===== src/rtl/pkg_cpu.sv =====
// Shared CPU-side definitions: address width, access sizes, and the
// memory arbiter's state and port-select encodings.
`ifndef CPU_ADDR_WIDTH
`define CPU_ADDR_WIDTH 16
`endif

package pkg_cpu;

   localparam logic cpu_data_acc_sz_8  = 1'b0;
   localparam logic cpu_data_acc_sz_16 = 1'b1;

   localparam logic ARB_PORT_I = 1'b0;
   localparam logic ARB_PORT_D = 1'b1;

   typedef enum logic [1:0] {
      ARB_IDLE,
      ARB_BUSY,
      ARB_RECOVER
   } arb_state_t;

endpackage


===== src/rtl/mem_arbiter_rr_pick.sv =====
// Two-way round-robin picker: with both ports requesting, the port that
// was not granted last wins; a lone requester always wins.
module mem_arbiter_rr_pick
   import pkg_cpu::*;
(
   input  logic req_i,
   input  logic req_d,
   input  logic last_grant,
   output logic grant,
   output logic grant_valid
);

   always_comb begin
      grant       = ARB_PORT_D;
      grant_valid = req_i | req_d;
      if (req_i && req_d) begin
         grant = (last_grant == ARB_PORT_D) ? ARB_PORT_I : ARB_PORT_D;
      end else if (req_i) begin
         grant = ARB_PORT_I;
      end
   end

endmodule


===== src/rtl/mem_access_arbiter.sv =====
// Shares the single test memory between the fetch (I) and load/store (D)
// ports, with a per-transaction timeout so a stuck memory cannot hang the core.
module mem_access_arbiter
   import pkg_cpu::*;
#(
   parameter int TIMEOUT_CYCLES = 15
) (
   input  logic                       clk,
   input  logic                       rst,
   input  logic                       i_req,
   input  logic [`CPU_ADDR_WIDTH-1:0] i_addr,
   output logic                       i_ack,
   output logic                       i_err,
   output logic [15:0]                i_rdata,
   input  logic                       d_req,
   input  logic                       d_we,
   input  logic                       d_sz,
   input  logic [`CPU_ADDR_WIDTH-1:0] d_addr,
   input  logic [15:0]                d_wdata,
   output logic                       d_ack,
   output logic                       d_err,
   output logic [15:0]                d_rdata,
   output logic                       mem_req_rdwr,
   output logic [`CPU_ADDR_WIDTH-1:0] mem_addr,
   output logic                       mem_data_acc_sz,
   output logic [7:0]                 mem_wdata_8,
   output logic [15:0]                mem_wdata_16,
   output logic                       mem_we_8,
   output logic                       mem_we_16,
   input  logic [7:0]                 mem_rdata_8,
   input  logic [15:0]                mem_rdata_16,
   input  logic                       mem_data_ready
);

   localparam int CNT_W = $clog2(TIMEOUT_CYCLES + 1);
   localparam logic [CNT_W-1:0] CNT_MAX = CNT_W'(TIMEOUT_CYCLES);

   arb_state_t state, state_next;
   logic       last_grant;
   logic       grantee;
   logic [CNT_W-1:0] tmo_cnt;
   logic       pick_grant;
   logic       pick_valid;
   logic       do_grant;
   logic       do_done;
   logic       do_timeout;
   logic [15:0] rdata_cap;

   mem_arbiter_rr_pick u_rr_pick (
      .req_i       (i_req),
      .req_d       (d_req),
      .last_grant  (last_grant),
      .grant       (pick_grant),
      .grant_valid (pick_valid)
   );

   assign rdata_cap = (mem_data_acc_sz == cpu_data_acc_sz_16) ? mem_rdata_16
                                                              : {8'h00, mem_rdata_8};

   // A data_ready arriving on the expiry cycle still counts as a completion.
   always_comb begin
      state_next = state;
      do_grant   = 1'b0;
      do_done    = 1'b0;
      do_timeout = 1'b0;
      unique case (state)
         ARB_IDLE: begin
            if (pick_valid) begin
               do_grant   = 1'b1;
               state_next = ARB_BUSY;
            end
         end
         ARB_BUSY: begin
            if (mem_data_ready) begin
               do_done    = 1'b1;
               state_next = ARB_RECOVER;
            end else if (tmo_cnt == CNT_MAX) begin
               do_timeout = 1'b1;
               state_next = ARB_RECOVER;
            end
         end
         ARB_RECOVER: begin
            if (!mem_data_ready) begin
               state_next = ARB_IDLE;
            end
         end
         default: state_next = ARB_IDLE;
      endcase
   end

   always_ff @(posedge clk) begin
      if (rst) begin
         state <= ARB_IDLE;
      end else begin
         state <= state_next;
      end
   end

   // Memory-side request registers, timeout counter and per-port capture.
   always_ff @(posedge clk) begin
      if (rst) begin
         last_grant      <= ARB_PORT_I;
         grantee         <= ARB_PORT_I;
         tmo_cnt         <= '0;
         mem_req_rdwr    <= 1'b0;
         mem_addr        <= '0;
         mem_data_acc_sz <= 1'b0;
         mem_wdata_8     <= '0;
         mem_wdata_16    <= '0;
         mem_we_8        <= 1'b0;
         mem_we_16       <= 1'b0;
         i_ack           <= 1'b0;
         i_err           <= 1'b0;
         i_rdata         <= '0;
         d_ack           <= 1'b0;
         d_err           <= 1'b0;
         d_rdata         <= '0;
      end else begin
         i_ack <= 1'b0;
         i_err <= 1'b0;
         d_ack <= 1'b0;
         d_err <= 1'b0;

         if (do_grant) begin
            grantee      <= pick_grant;
            last_grant   <= pick_grant;
            tmo_cnt      <= '0;
            mem_req_rdwr <= 1'b1;
            if (pick_grant == ARB_PORT_I) begin
               mem_addr        <= i_addr;
               mem_data_acc_sz <= cpu_data_acc_sz_16;
               mem_wdata_8     <= '0;
               mem_wdata_16    <= '0;
               mem_we_8        <= 1'b0;
               mem_we_16       <= 1'b0;
            end else begin
               mem_addr        <= d_addr;
               mem_data_acc_sz <= d_sz;
               mem_wdata_8     <= d_wdata[7:0];
               mem_wdata_16    <= d_wdata;
               mem_we_8        <= d_we & (d_sz == cpu_data_acc_sz_8);
               mem_we_16       <= d_we & (d_sz == cpu_data_acc_sz_16);
            end
         end

         if (state == ARB_BUSY && !do_done && !do_timeout) begin
            tmo_cnt <= tmo_cnt + CNT_W'(1);
         end

         if (do_done || do_timeout) begin
            mem_req_rdwr <= 1'b0;
            mem_we_8     <= 1'b0;
            mem_we_16    <= 1'b0;
            if (grantee == ARB_PORT_I) begin
               i_ack <= 1'b1;
               i_err <= do_timeout;
               if (do_done) begin
                  i_rdata <= rdata_cap;
               end
            end else begin
               d_ack <= 1'b1;
               d_err <= do_timeout;
               if (do_done) begin
                  d_rdata <= rdata_cap;
               end
            end
         end
      end
   end

endmodule

===== config.mk =====
export PLATFORM = asap7
export DESIGN_NAME = mem_access_arbiter
export DESIGN_NICKNAME = d
export VERILOG_FILES = /design/src/rtl/pkg_cpu.sv /design/src/rtl/mem_arbiter_rr_pick.sv /design/src/rtl/mem_access_arbiter.sv
export SDC_FILE = /design/constraint.sdc
export NUM_CORES = 1
export LEC_CHECK = 0
export BUFFER_PORTS_ARGS = -buffer_cell BUFx2_ASAP7_75t_R
export CAP_MARGIN = 20
export CORE_MARGIN = 0.5
export CORE_UTILIZATION = 55
export CORNER = BC
export CTS_BUF_LIST = BUFx16f_ASAP7_75t_R
export CTS_CLUSTER_SIZE = 28
export DETAILED_ROUTE_END_ITERATION = 10
export PLACE_DENSITY = 0.95
export SETUP_SLACK_MARGIN = 30.0
export SLEW_MARGIN = 20
export SYNTH_ARGS = -nofsm -noshare
export SYNTH_HDL_FRONTEND = slang
export SYNTH_SLANG_ARGS = --single-unit
export TNS_END_PERCENT = 10

===== constraint.sdc =====
# times in ps, capacitances in fF
create_clock -name clk -period 270 [get_ports clk]
set_input_delay 40.5 -clock clk [delete_from_list [all_inputs] [get_ports clk]]
set_output_delay 40.5 -clock clk [all_outputs]
set_load 1 [all_outputs]

==> flow_metrics.py, run 1 <==
metrics = {
    "outcome": {
        "status": "completed",
    },
    "route": {
        "drt_iter0_markers": 138,
        "routed-wl-m4_um": 143,
        "vias_per_cell": 6.79,
        "drc": 0,
        "m2_length_um": 382,
        "totalWireLength_mm": 1.13,
        "dr.pass1.iters": 4,
        "ant_nets": 0,
        "via_count": 4392,
        "wl_m3_um": 551,
        "avgRoutedWirePerCell_um": 1.75,
    },
    "sta": {
        "fin_skew_ps": 3.28,
        "hold_viol": 0,
        "setup_tns_ps": 0,
        "hold_ws_ps": 19.9,
        "setup_viol": 0,
        "fmax_mhz": 4630,
        "min_period_ps": 216,
        "worst_pin_slew_ps": 87.8,
        "period_share": 0.801,
        "slew_headroom": 0.726,
        "drv_slew": 0,
        "rsz0062_at_grt": "false",
    },
    "yosys": {
        "synth_area_um2": 54.0,
        "ys_warn_count": 1,
        "ys_types": 26,
        "postSynthCellCount": 434,
        "ys_ff_latch": 79,
        "avgSynthCellArea_um2": 0.125,
        "ys_seq_area_frac": 0.426,
        "syn_nets": 513,
    },
    "placement": {
        "dp_cells": 631,
        "hpwl_um": 810,
        "portBuffers": 158,
        "gp_congestion": 0.534,
        "placed_area_um2": 64.8,
    },
    "global_routing": {
        "grt-ovfl-total": 0,
        "grt_pass1_vias": 4245,
        "grt_max_degree": 49,
        "track_usage": 0.116,
        "grt_pass1_wl_mm": 1.85,
    },
    "job": {
        "timing.max_cap.violations": 0,
    },
    "min_path": {
        "worstHoldPathType": "in -> reg",
        "whs_path_depth": 2,
        "hp-start": "rst",
    },
    "floorplanning": {
        "die_h_um": 10.9,
        "die_area_um2": 119,
        "ios": 159,
        "die_x_um": 10.9,
        "rows": 36,
        "core_region_area_um2": 95.5,
        "initial_core_util": 0.566,
    },
    "layout": {
        "finalInstanceArea_um2": 68.4,
        "num_antenna_cells": 0,
        "syn2layout_area_growth_pct": 26.6,
        "final_cell_mix": "BUFx2 (158), INVx1 (83), DFFHQNx1 (79)",
        "final_common_cell": "BUFx2",
        "nFillCells": 446,
        "drive_above_1_share": 0.529,
        "finalCoreUtilization": 0.716,
        "fin_nets": 649,
        "instances_no_fill": 647,
    },
    "critical_path": {
        "cp-end-kind": "primary output",
        "r2r_cells": 5,
        "startpoint_type": "register",
        "cp.arrival_ps": 176,
        "startpoint": "mem_data_acc_sz",
        "cp_max_fo": 17,
        "r2r_start": "grantee",
        "crit_type": "reg -> out",
        "required_ps": 230,
    },
    "clocking": {
        "htreeDepth": 3,
        "clockBufferDepth": 2,
        "cts_sinks": 79,
        "clk_latency_ps": 38,
        "postCtsHoldBufs": 0,
        "clk_pin_slew_ps": 9,
        "cts_buffers": 9,
        "cts-resized-gates": 0,
        "cts_tree": "built",
        "root_buffer": "BUFx16f",
        "post-cts-setup-buffers": 0,
    },
    "power_and_ir_drop": {
        "pwr_density_cell_mw_per_mm2": 18800,
        "vdd_ir_drop_max_mv": 6.61,
        "p_leak_uw": 0.0429,
    },
}
synth_stat cells:
cell,count,area [um^2]
AND2x2,36,3.15
AND3x1,1,0.0875
AND4x1,3,0.306
AO21x1,11,0.962
AO22x1,16,2.10
AOI211x1,1,0.175
AOI21x1,3,0.350
AOI221x1,1,0.204
BUFx12f,1,0.262
BUFx2,28,2.04
BUFx3,6,0.525
BUFx4f,2,0.233
BUFx6f,2,0.292
DFFHQNx1,79,23.0
INVx1,82,3.59
INVx2,2,0.117
NAND2x1,33,2.89
NAND3x1,2,0.321
NOR2x1,6,0.525
NOR3x1,1,0.160
OA211x2,65,7.58
OA21x2,19,1.94
OR2x2,3,0.262
OR3x1,18,1.57
OR4x1,11,1.12
OR5x1,2,0.233
critical path, cell delays in order, from the launching register on:
cell and delay [ps]:
DFFHQNx1 59, INVx1 47, BUFx2 28
worst paths after layout:
check	end	slack (ps)
max	mem_data_acc_sz	54
max reg2reg	i_rdata[4]	68
min	tmo_cnt[3]	20
min reg2reg	mem_req_rdwr	37
final cells by class:
cell class,count,area (um^2),area share
clock buffer,10,3.21,0.0469
clock inverter,6,0.394,0.00575
inverter,84,3.70,0.0541
multi-input combinational,232,23.9,0.350
sequential,79,23.0,0.337
tap,72,2.10,0.0307
timing repair buffer,164,12.0,0.176
metrics by stage:
step | setup slack (ps) | power (uW)
after floorplan | 95.2 | 701
after global placement | 63.4 | 756
after detailed placement | 59.4 | 761
after CTS | 51.5 | 1290
after global routing | 46.2 | 1310
final | 53.8 | 1290
metal layers:
layer	up-vias	global-route usage	share of wire
M1	1710	-	-
M2	2189	0.250	0.34
M3	389	0.232	0.49
M4	104	0.0442	0.13
M5	0	0.0392	0.049
M6	0	0	0
M7	-	0	0
cells by family after synthesis:
logic type,after synthesis,synth area share
AOI/OAI and AO/OA,116,0.246
and+or+nand+nor,116,0.197
DFF,79,0.426
buffers and inverters,123,0.131
sequential cells by signal (all words and copies together) (netlist names):
register / count
d_ack: 1
d_err: 1
d_rdata: 16
grantee: 1
i_ack: 1
i_err: 1
i_rdata: 16
mem_addr: 16
mem_data_acc_sz: 1
mem_req_rdwr: 1
mem_wdata_16: 9
mem_wdata_8: 7
mem_we_16: 1
mem_we_8: 1
state: 2
tmo_cnt: 4
power breakdown:
part | internal (uW) | leakage [uW] | switching [uW]
Combinational | 130 | 0.0266 | 111
Clock | 344 | 0.00351 | 191
Sequential | 492 | 0.0129 | 18.8
Total | 967 | 0.0429 | 321
(Power assumes the default switching activity.)
==> inputs of run 2 (changes only) <==
--- a/config.mk
+++ b/config.mk
@@ -5,15 +5,16 @@
 export SDC_FILE = /design/constraint.sdc
 export NUM_CORES = 1
 export LEC_CHECK = 0
+export ABC_AREA = 1
 export BUFFER_PORTS_ARGS = -buffer_cell BUFx2_ASAP7_75t_R
 export CAP_MARGIN = 20
 export CORE_MARGIN = 0.5
-export CORE_UTILIZATION = 55
+export CORE_UTILIZATION = 52
 export CORNER = BC
 export CTS_BUF_LIST = BUFx16f_ASAP7_75t_R
 export CTS_CLUSTER_SIZE = 28
 export DETAILED_ROUTE_END_ITERATION = 10
-export PLACE_DENSITY = 0.95
+export PLACE_DENSITY = 0.94
 export SETUP_SLACK_MARGIN = 30.0
 export SLEW_MARGIN = 20
 export SYNTH_ARGS = -nofsm -noshare
==> constraint.sdc (replaced) <==
# times in ps, capacitances in fF
create_clock -name clk -period 200 [get_ports clk]
set_input_delay 30 -clock clk [delete_from_list [all_inputs] [get_ports clk]]
set_output_delay 30 -clock clk [all_outputs]
set_load 1 [all_outputs]
==> run 2 against run 1 <==
Via count fell by 1.7%. Non-clock buffer count up 13. Synthesized cell count up 12%. Synthesized area is 8.1% higher. Count of clock-buffer cells in the layout fell by 1. Critical path depth up 4. Cell count increased by 12%. Global-route usage fell by 0.84 points. Clock power is 29% higher. Wire length grew 1.9%. Critical path type is now reg -> reg.
==> flow_metrics.py, run 2 <==
metrics = {
    "layout": {
        "syn2layout_area_growth_pct": 28.1,
        "nFillCells": 529,
        "final_common_cell": "BUFx2",
        "multi_input_area_um2": 28.6,
        "fin_nets": 720,
        "seqCellArea_um2": 23.1,
        "final_cell_mix": "BUFx2 (158), NAND2x1 (97), AOI21x1 (83)",
        "reg_top3": "d_rdata (16), i_rdata (16), mem_addr (16)",
        "drive_above_1_share": 0.354,
        "num_antenna_cells": 0,
        "finalCoreUtilization": 0.675,
    },
    "clocking": {
        "cts_tree": "built",
        "clockBufferDepth": 2,
        "root_buffer": "BUFx16f",
        "clk_pin_slew_ps": 10,
        "htreeDepth": 3,
        "clk_latency_ps": 38,
        "cts_sinks": 79,
        "cts_buffers": 9,
    },
    "min_path": {
        "hp-start": "d_addr[11]",
        "hold_path_end": "mem_addr[11]",
        "worstHoldPathType": "in -> reg",
        "whs_path_depth": 3,
    },
    "yosys": {
        "syn_nets": 564,
        "postSynthCellCount": 485,
        "async_flop_share": 0,
        "synthTopCellsByCount": "NAND2x1 (97), AOI21x1 (83), INVx1 (83)",
        "ys_ff_latch": 79,
        "ys_types": 23,
        "synth_flop_cell": "DFFHQNx1",
        "ys_seq_area_frac": 0.394,
        "yosys.area.top_type_share": 0.394,
        "ys_warn_count": 1,
        "yosysTopAreaCell": "DFFHQNx1",
        "synthMostInstantiatedCell": "NAND2x1",
        "avgSynthCellArea_um2": 0.120,
        "synth_area_leaders": "DFFHQNx1 (39%), AOI21x1 (17%), NAND2x1 (15%)",
        "synth_area_um2": 58.4,
    },
    "global_routing": {
        "grt_pass1_wl_mm": 1.92,
        "grt-ovfl-total": 0,
        "grt_pass1_vias": 4496,
        "track_usage": 0.108,
        "grt_max_degree": 65,
    },
    "route": {
        "routed-wl-m4_um": 147,
        "vias_per_cell": 5.97,
        "via_count": 4319,
        "totalWireLength_mm": 1.16,
        "drt_iter0_markers": 45,
        "wl_m3_um": 560,
        "dr.pass1.iters": 3,
        "top_layer_used": "M5",
        "ant_nets": 0,
        "avgRoutedWirePerCell_um": 1.60,
        "drc": 0,
        "m2_length_um": 405,
    },
    "floorplanning": {
        "initial_core_util": 0.527,
        "die_h_um": 11.6,
        "ios": 159,
        "die_x_um": 11.6,
        "core_region_area_um2": 111,
        "die_area_um2": 135,
        "rows": 39,
    },
    "sta": {
        "rsz0062_at_grt": "true",
        "hold_viol": 0,
        "setup_tns_ps": 0,
        "min_period_ps": 176,
        "worst_pin_slew_ps": 115,
        "period_share": 0.881,
        "fmax_mhz": 5680,
        "slew_headroom": 0.639,
        "setup_viol": 0,
        "drv_slew": 0,
        "fin_skew_ps": 4.68,
    },
    "critical_path": {
        "required_ps": 226,
        "rr_endpoint": "mem_addr[2]",
        "startpoint": "state[0]",
        "cp_top_family": "flip-flops",
        "rrSetupSlack_ps": 24,
        "cp_max_fo": 35,
        "crit_type": "reg -> reg",
        "crit_buf_inv": 2,
        "crit_chain": "NAND2x1, NOR2x2, INVx2, BUFx10, AO21x1, AOI21x1",
        "cp.arrival_ps": 202,
        "r2r_start": "state[0]",
        "r2r_cells": 6,
        "cp-end-kind": "register",
        "cpMaxStageDelayCell": "DFFHQNx2",
        "startpoint_type": "register",
        "max_stage_delay_ps": 51,
    },
    "job": {
        "timing.max_cap.violations": 0,
    },
    "placement": {
        "gp_congestion": 0.562,
        "portBuffers": 158,
        "hpwl_um": 873,
    },
    "outcome": {
        "status": "completed",
    },
    "power_and_ir_drop": {
        "vdd_ir_drop_max_mv": 11.3,
        "pwr_density_cell_mw_per_mm2": 23000,
        "p_leak_uw": 0.0459,
    },
}
run 2: cell count changes in the layout (fill, tap and decap cells not counted), sizes merged, moves of 16 or more:
cell and delta:
AO21 +32, OA211 -65, NAND2 +67, AOI21 +80
OR3 -18, AND2 -18, NOR2 +18, AO22 -16
run 2: worst min-delay path, cell delays in order:
cell and delay, ps:
BUFx2 11, AOI21x1 8, AOI21x1 7
run 2: area by class of cell:
cell class	instances	share of cell area
Clock buffer	9	0.0386
Clock inverter	7	0.00682
Inverter	87	0.0518
Multi-Input combinational cell	287	0.383
Sequential cell	79	0.308
Tap cell	78	0.0304
Timing Repair Buffer	177	0.182
run 2: kinds of logic (layout without fill, tap and decap cells):
| kind of cell | Yosys count | count (layout) | share of synthesized area |
|---|---|---|---|
| compound gates | 137 | 137 | 0.253 |
| xor+xnor | 1 | 1 | 0.00275 |
| buf+inv | 119 | 280 | 0.116 |
| simple gates | 149 | 149 | 0.234 |
| flops | 79 | 79 | 0.394 |
run 2: power breakdown:
group	total (uW)	switching [uW]	internal, uW	leakage (uW)
Clock	692	268	424	0.00328
Combinational	353	201	152	0.0297
Sequential	677	22.1	655	0.0129
run 2: metrics by stage:
| stage | instances | worst slack (ps) | hold WS (ps) | area (um^2) | power, uW |
|---|---|---|---|---|---|
| after floorplan | 485 | 32.2 | 34.3 | 58.4 | 944 |
| after global placement | 696 | 23.5 | 37.2 | 70.0 | 1030 |
| after detailed placement | 696 | 17.9 | 38.4 | 70.0 | 1030 |
| after CTS | 714 | 28.3 | 7.36 | 73.7 | 1720 |
| after global routing | 724 | 25.8 | 6.16 | 74.8 | 1760 |
| final | 724 | 23.9 | 7.40 | 74.8 | 1720 |
run 2: worst max-delay path by stage:
stage,end,cells past startpoint
after floorplan,mem_wdata_16[10],7
after global placement,mem_addr[2],6
after detailed placement,mem_addr[0],6
after CTS,d_rdata[11],6
after global routing,mem_addr[0],6
final,mem_addr[2],6
run 2: repair_timing:
item / CTS / global route
gates resized for setup: 3 / 0
endpoints found under the setup margin: 52 / 44
setup buffers: 2 / 10
pin swaps: 1 / 1
hold buffers: 0 / 0
run 2: layer usage:
layer / vias up / global-route usage
M1: 1799 / -
M5: 0 / 0.0309
M3: 280 / 0.221
M4: 66 / 0.0530
M7: - / 0
M2: 2174 / 0.223
M6: 0 / 0
==> inputs of run 3 (changes only) <==
--- a/config.mk
+++ b/config.mk
@@ -9,15 +9,18 @@
 export BUFFER_PORTS_ARGS = -buffer_cell BUFx2_ASAP7_75t_R
 export CAP_MARGIN = 20
 export CORE_MARGIN = 0.5
-export CORE_UTILIZATION = 52
+export CORE_UTILIZATION = 51
 export CORNER = BC
 export CTS_BUF_LIST = BUFx16f_ASAP7_75t_R
 export CTS_CLUSTER_SIZE = 28
 export DETAILED_ROUTE_END_ITERATION = 10
-export PLACE_DENSITY = 0.94
+export GPL_ROUTABILITY_DRIVEN = 0
+export PLACE_DENSITY = 0.92
 export SETUP_SLACK_MARGIN = 30.0
 export SLEW_MARGIN = 20
 export SYNTH_ARGS = -nofsm -noshare
 export SYNTH_HDL_FRONTEND = slang
+export SYNTH_HIERARCHICAL = 1
+export SYNTH_MINIMUM_KEEP_SIZE = 0
 export SYNTH_SLANG_ARGS = --single-unit
 export TNS_END_PERCENT = 10
==> run 3 against run 2 <==
Critical path type unchanged. Critical endpoint is now mem_wdata_16[11]. Hold slack got worse by 3.6 ps. Fmax up 4.7%. First-iteration DRC count up 20%. Clock power shrank 3.3%. Synthesized area shrank 1.2%. Critical path depth is the same. Worst setup slack gained 7.9 ps. Design area shrank 1.1%. Largest cell class unchanged. Total power about the same. Via count fell by 0.42%. Highest routed layer unchanged. Clock skew shrank 1.6 ps. Largest power group is now registers. Cell count fell by 2.6%.
==> flow_metrics.py, run 3 <==
metrics = {
    "outcome": {
        "status": "completed",
    },
    "route": {
        "avgRoutedWirePerCell_um": 1.62,
        "drc": 0,
        "totalWireLength_mm": 1.14,
        "dr.pass1.iters": 3,
        "ant_nets": 0,
        "vias_per_cell": 6.10,
        "via_count": 4301,
        "drt_iter0_markers": 54,
    },
    "sta": {
        "worst_slack_ps": 31.8,
        "fin_skew_ps": 3.06,
        "hold_viol": 0,
        "period_share": 0.841,
        "setup_viol": 0,
        "drv_slew": 0,
        "worst_pin_slew_ps": 86.7,
        "rsz0062_at_grt": "true",
        "hold_ws_ps": 3.76,
        "fmax_mhz": 5940,
        "setup_tns_ps": 0,
        "min_period_ps": 168,
        "slew_headroom": 0.729,
    },
    "clocking": {
        "clk_latency_ps": 37,
        "cts_tree": "built",
        "cts_buffers": 9,
        "clk_pin_slew_ps": 11,
        "clockBufferDepth": 2,
        "cts_sinks": 79,
        "root_buffer": "BUFx16f",
        "htreeDepth": 3,
    },
    "critical_path": {
        "cp.arrival_ps": 193,
        "cp-end-kind": "register",
        "crit_type": "reg -> reg",
        "r2r_cells": 6,
        "crit_chain": "INVx6, OAI21x1, INVx6, NOR2x2, AOI22x1, NOR2x1",
        "cpMaxStageDelayCell": "DFFHQNx1",
        "required_ps": 224,
        "cp_max_fo": 18,
        "cpMostUsedCell": "INVx6",
        "max_stage_delay_ps": 50,
        "startpoint_type": "register",
    },
    "floorplanning": {
        "core_region_area_um2": 111,
        "die_h_um": 11.6,
        "initial_core_util": 0.518,
        "die_x_um": 11.6,
        "ios": 159,
        "rows": 39,
        "die_area_um2": 135,
    },
    "yosys": {
        "synth_comb_area_leader": "compound AO/OA/AOI/OAI gates",
        "synth_area_um2": 57.7,
        "synth_compound_area_frac": 0.243,
        "synthTopCellsByCount": "INVx1 (80), DFFHQNx1 (79), AOI21x1 (59)",
        "yosys.area.top_type_share": 0.399,
        "synth_area_leaders": "DFFHQNx1 (40%), AOI21x1 (12%), NAND2x1 (8.8%)",
        "synth-xor-area-share": 0.00278,
        "ys_seq_area_frac": 0.399,
        "yosys.area_share.simple": 0.241,
        "ys_types": 25,
        "ys_warn_count": 33,
        "async_flop_share": 0,
        "synth_flop_cell": "DFFHQNx1",
        "syn_nets": 549,
        "postSynthCellCount": 470,
        "yosysTopAreaCell": "DFFHQNx1",
        "synthAdderAreaFrac": 0,
        "ys_ff_latch": 79,
        "avgSynthCellArea_um2": 0.123,
        "synthMostInstantiatedCell": "INVx1",
    },
    "layout": {
        "drive_above_1_share": 0.388,
        "final_cell_mix": "BUFx2 (158), INVx1 (79), DFFHQNx1 (77)",
        "final_common_cell": "BUFx2",
        "instances_no_fill": 705,
        "syn2layout_area_growth_pct": 28.3,
        "fin_nets": 704,
        "reg_top3": "d_rdata (16), i_rdata (16), mem_addr (16)",
        "num_antenna_cells": 0,
        "finalCoreUtilization": 0.664,
    },
    "global_routing": {
        "grt-ovfl-total": 0,
        "grt_pass1_wl_mm": 1.90,
        "track_usage": 0.107,
        "grt_max_degree": 61,
        "grt_pass1_vias": 4425,
    },
    "power_and_ir_drop": {
        "vdd_ir_drop_max_mv": 11.1,
        "p_int_uw": 1240,
        "pwr-share-comb": 0.217,
        "p_leak_uw": 0.0459,
        "pwr_density_cell_mw_per_mm2": 23300,
        "switching_share": 0.280,
        "p_clk_frac": 0.388,
        "pwr-share-seq": 0.395,
        "p_sw_uw": 483,
    },
    "min_path": {
        "whs_path_depth": 3,
        "worstHoldPathType": "in -> reg",
    },
    "placement": {
        "dp_cells": 682,
        "preCtsSetupSlack_ps": 20.9,
        "hpwl_um": 853,
        "portBuffers": 158,
    },
    "job": {
        "timing.max_cap.violations": 0,
    },
}
[run 3: cell count changes after synthesis, sizes merged]
cell and delta:
OR2 +1, AND2 +14, AND3 +1, OAI21 +7, NOR2 +25, AO21 -15, AOI22 +16, INV -1
AOI211 +1, AOI21 -24, NAND2 -39, BUF -1
[run 3: per-layer routing]
layer	up-vias	track usage	wire (um)
M7	-	0	0
M6	0	0	0
M5	0	0.0361	49
M4	66	0.0530	150
M3	299	0.208	522
M2	2183	0.230	418
M1	1753	-	-
[run 3: power groups by stage]
stage	combinational [uW]	clock, uW	sequential [uW]
2_1_floorplan	272	0	693
3_3_place_gp	360	0	694
3_5_place_dp	365	0	695
4_1_cts	373	673	682
5_1_grt	392	689	682
6_report	373	669	681
[run 3: path summary, 6_finish.rpt]
| kind | startpoint | to | slack, ps |
|---|---|---|---|
| worst max-delay path | grantee | mem_wdata_16[11] | 32 |
| worst max register to register | grantee | mem_wdata_16[11] | 32 |
| worst min register to register | mem_req_rdwr | mem_req_rdwr | 41 |
| worst min-delay path | d_wdata[15] | mem_wdata_16[15] | 4 |
[run 3: worst max-delay path: cells and delay by family (launching register included)]
kind	cells	cell delay, ps
AOI/OAI and AO/OA	2	35
DFF	1	50
and+or+nand+nor	2	45
buffers and inverters	2	19
[run 3: cell families after synthesis]
logic type	Yosys count
flops	79
simple gates	151
compound gates	122
buf+inv	117
xor+xnor	1
[run 3: final cells by class]
class,instances,area [um^2]
Fill cell,552,37.4
Multi-Input combinational cell,274,28.1
Sequential cell,79,23.1
Timing Repair Buffer,175,13.4
Inverter,86,3.99
Clock buffer,9,2.89
Tap cell,78,2.27
Clock inverter,4,0.306
[run 3: repair_timing]
action,in CTS,in global routing
gates cloned,0,0
pin swaps,4,0
endpoints found under the setup margin,33,47
hold buffers,0,0
resized for setup,1,2
setup buffers,9,1
[run 3: stage by stage]
stage          power [uW]  instance area, um^2
6_report             1720                 74.0
3_5_place_dp         1060                 69.6
3_3_place_gp         1050                 69.6
2_1_floorplan         965                 57.9
5_1_grt              1760                 74.0
4_1_cts              1730                 73.9
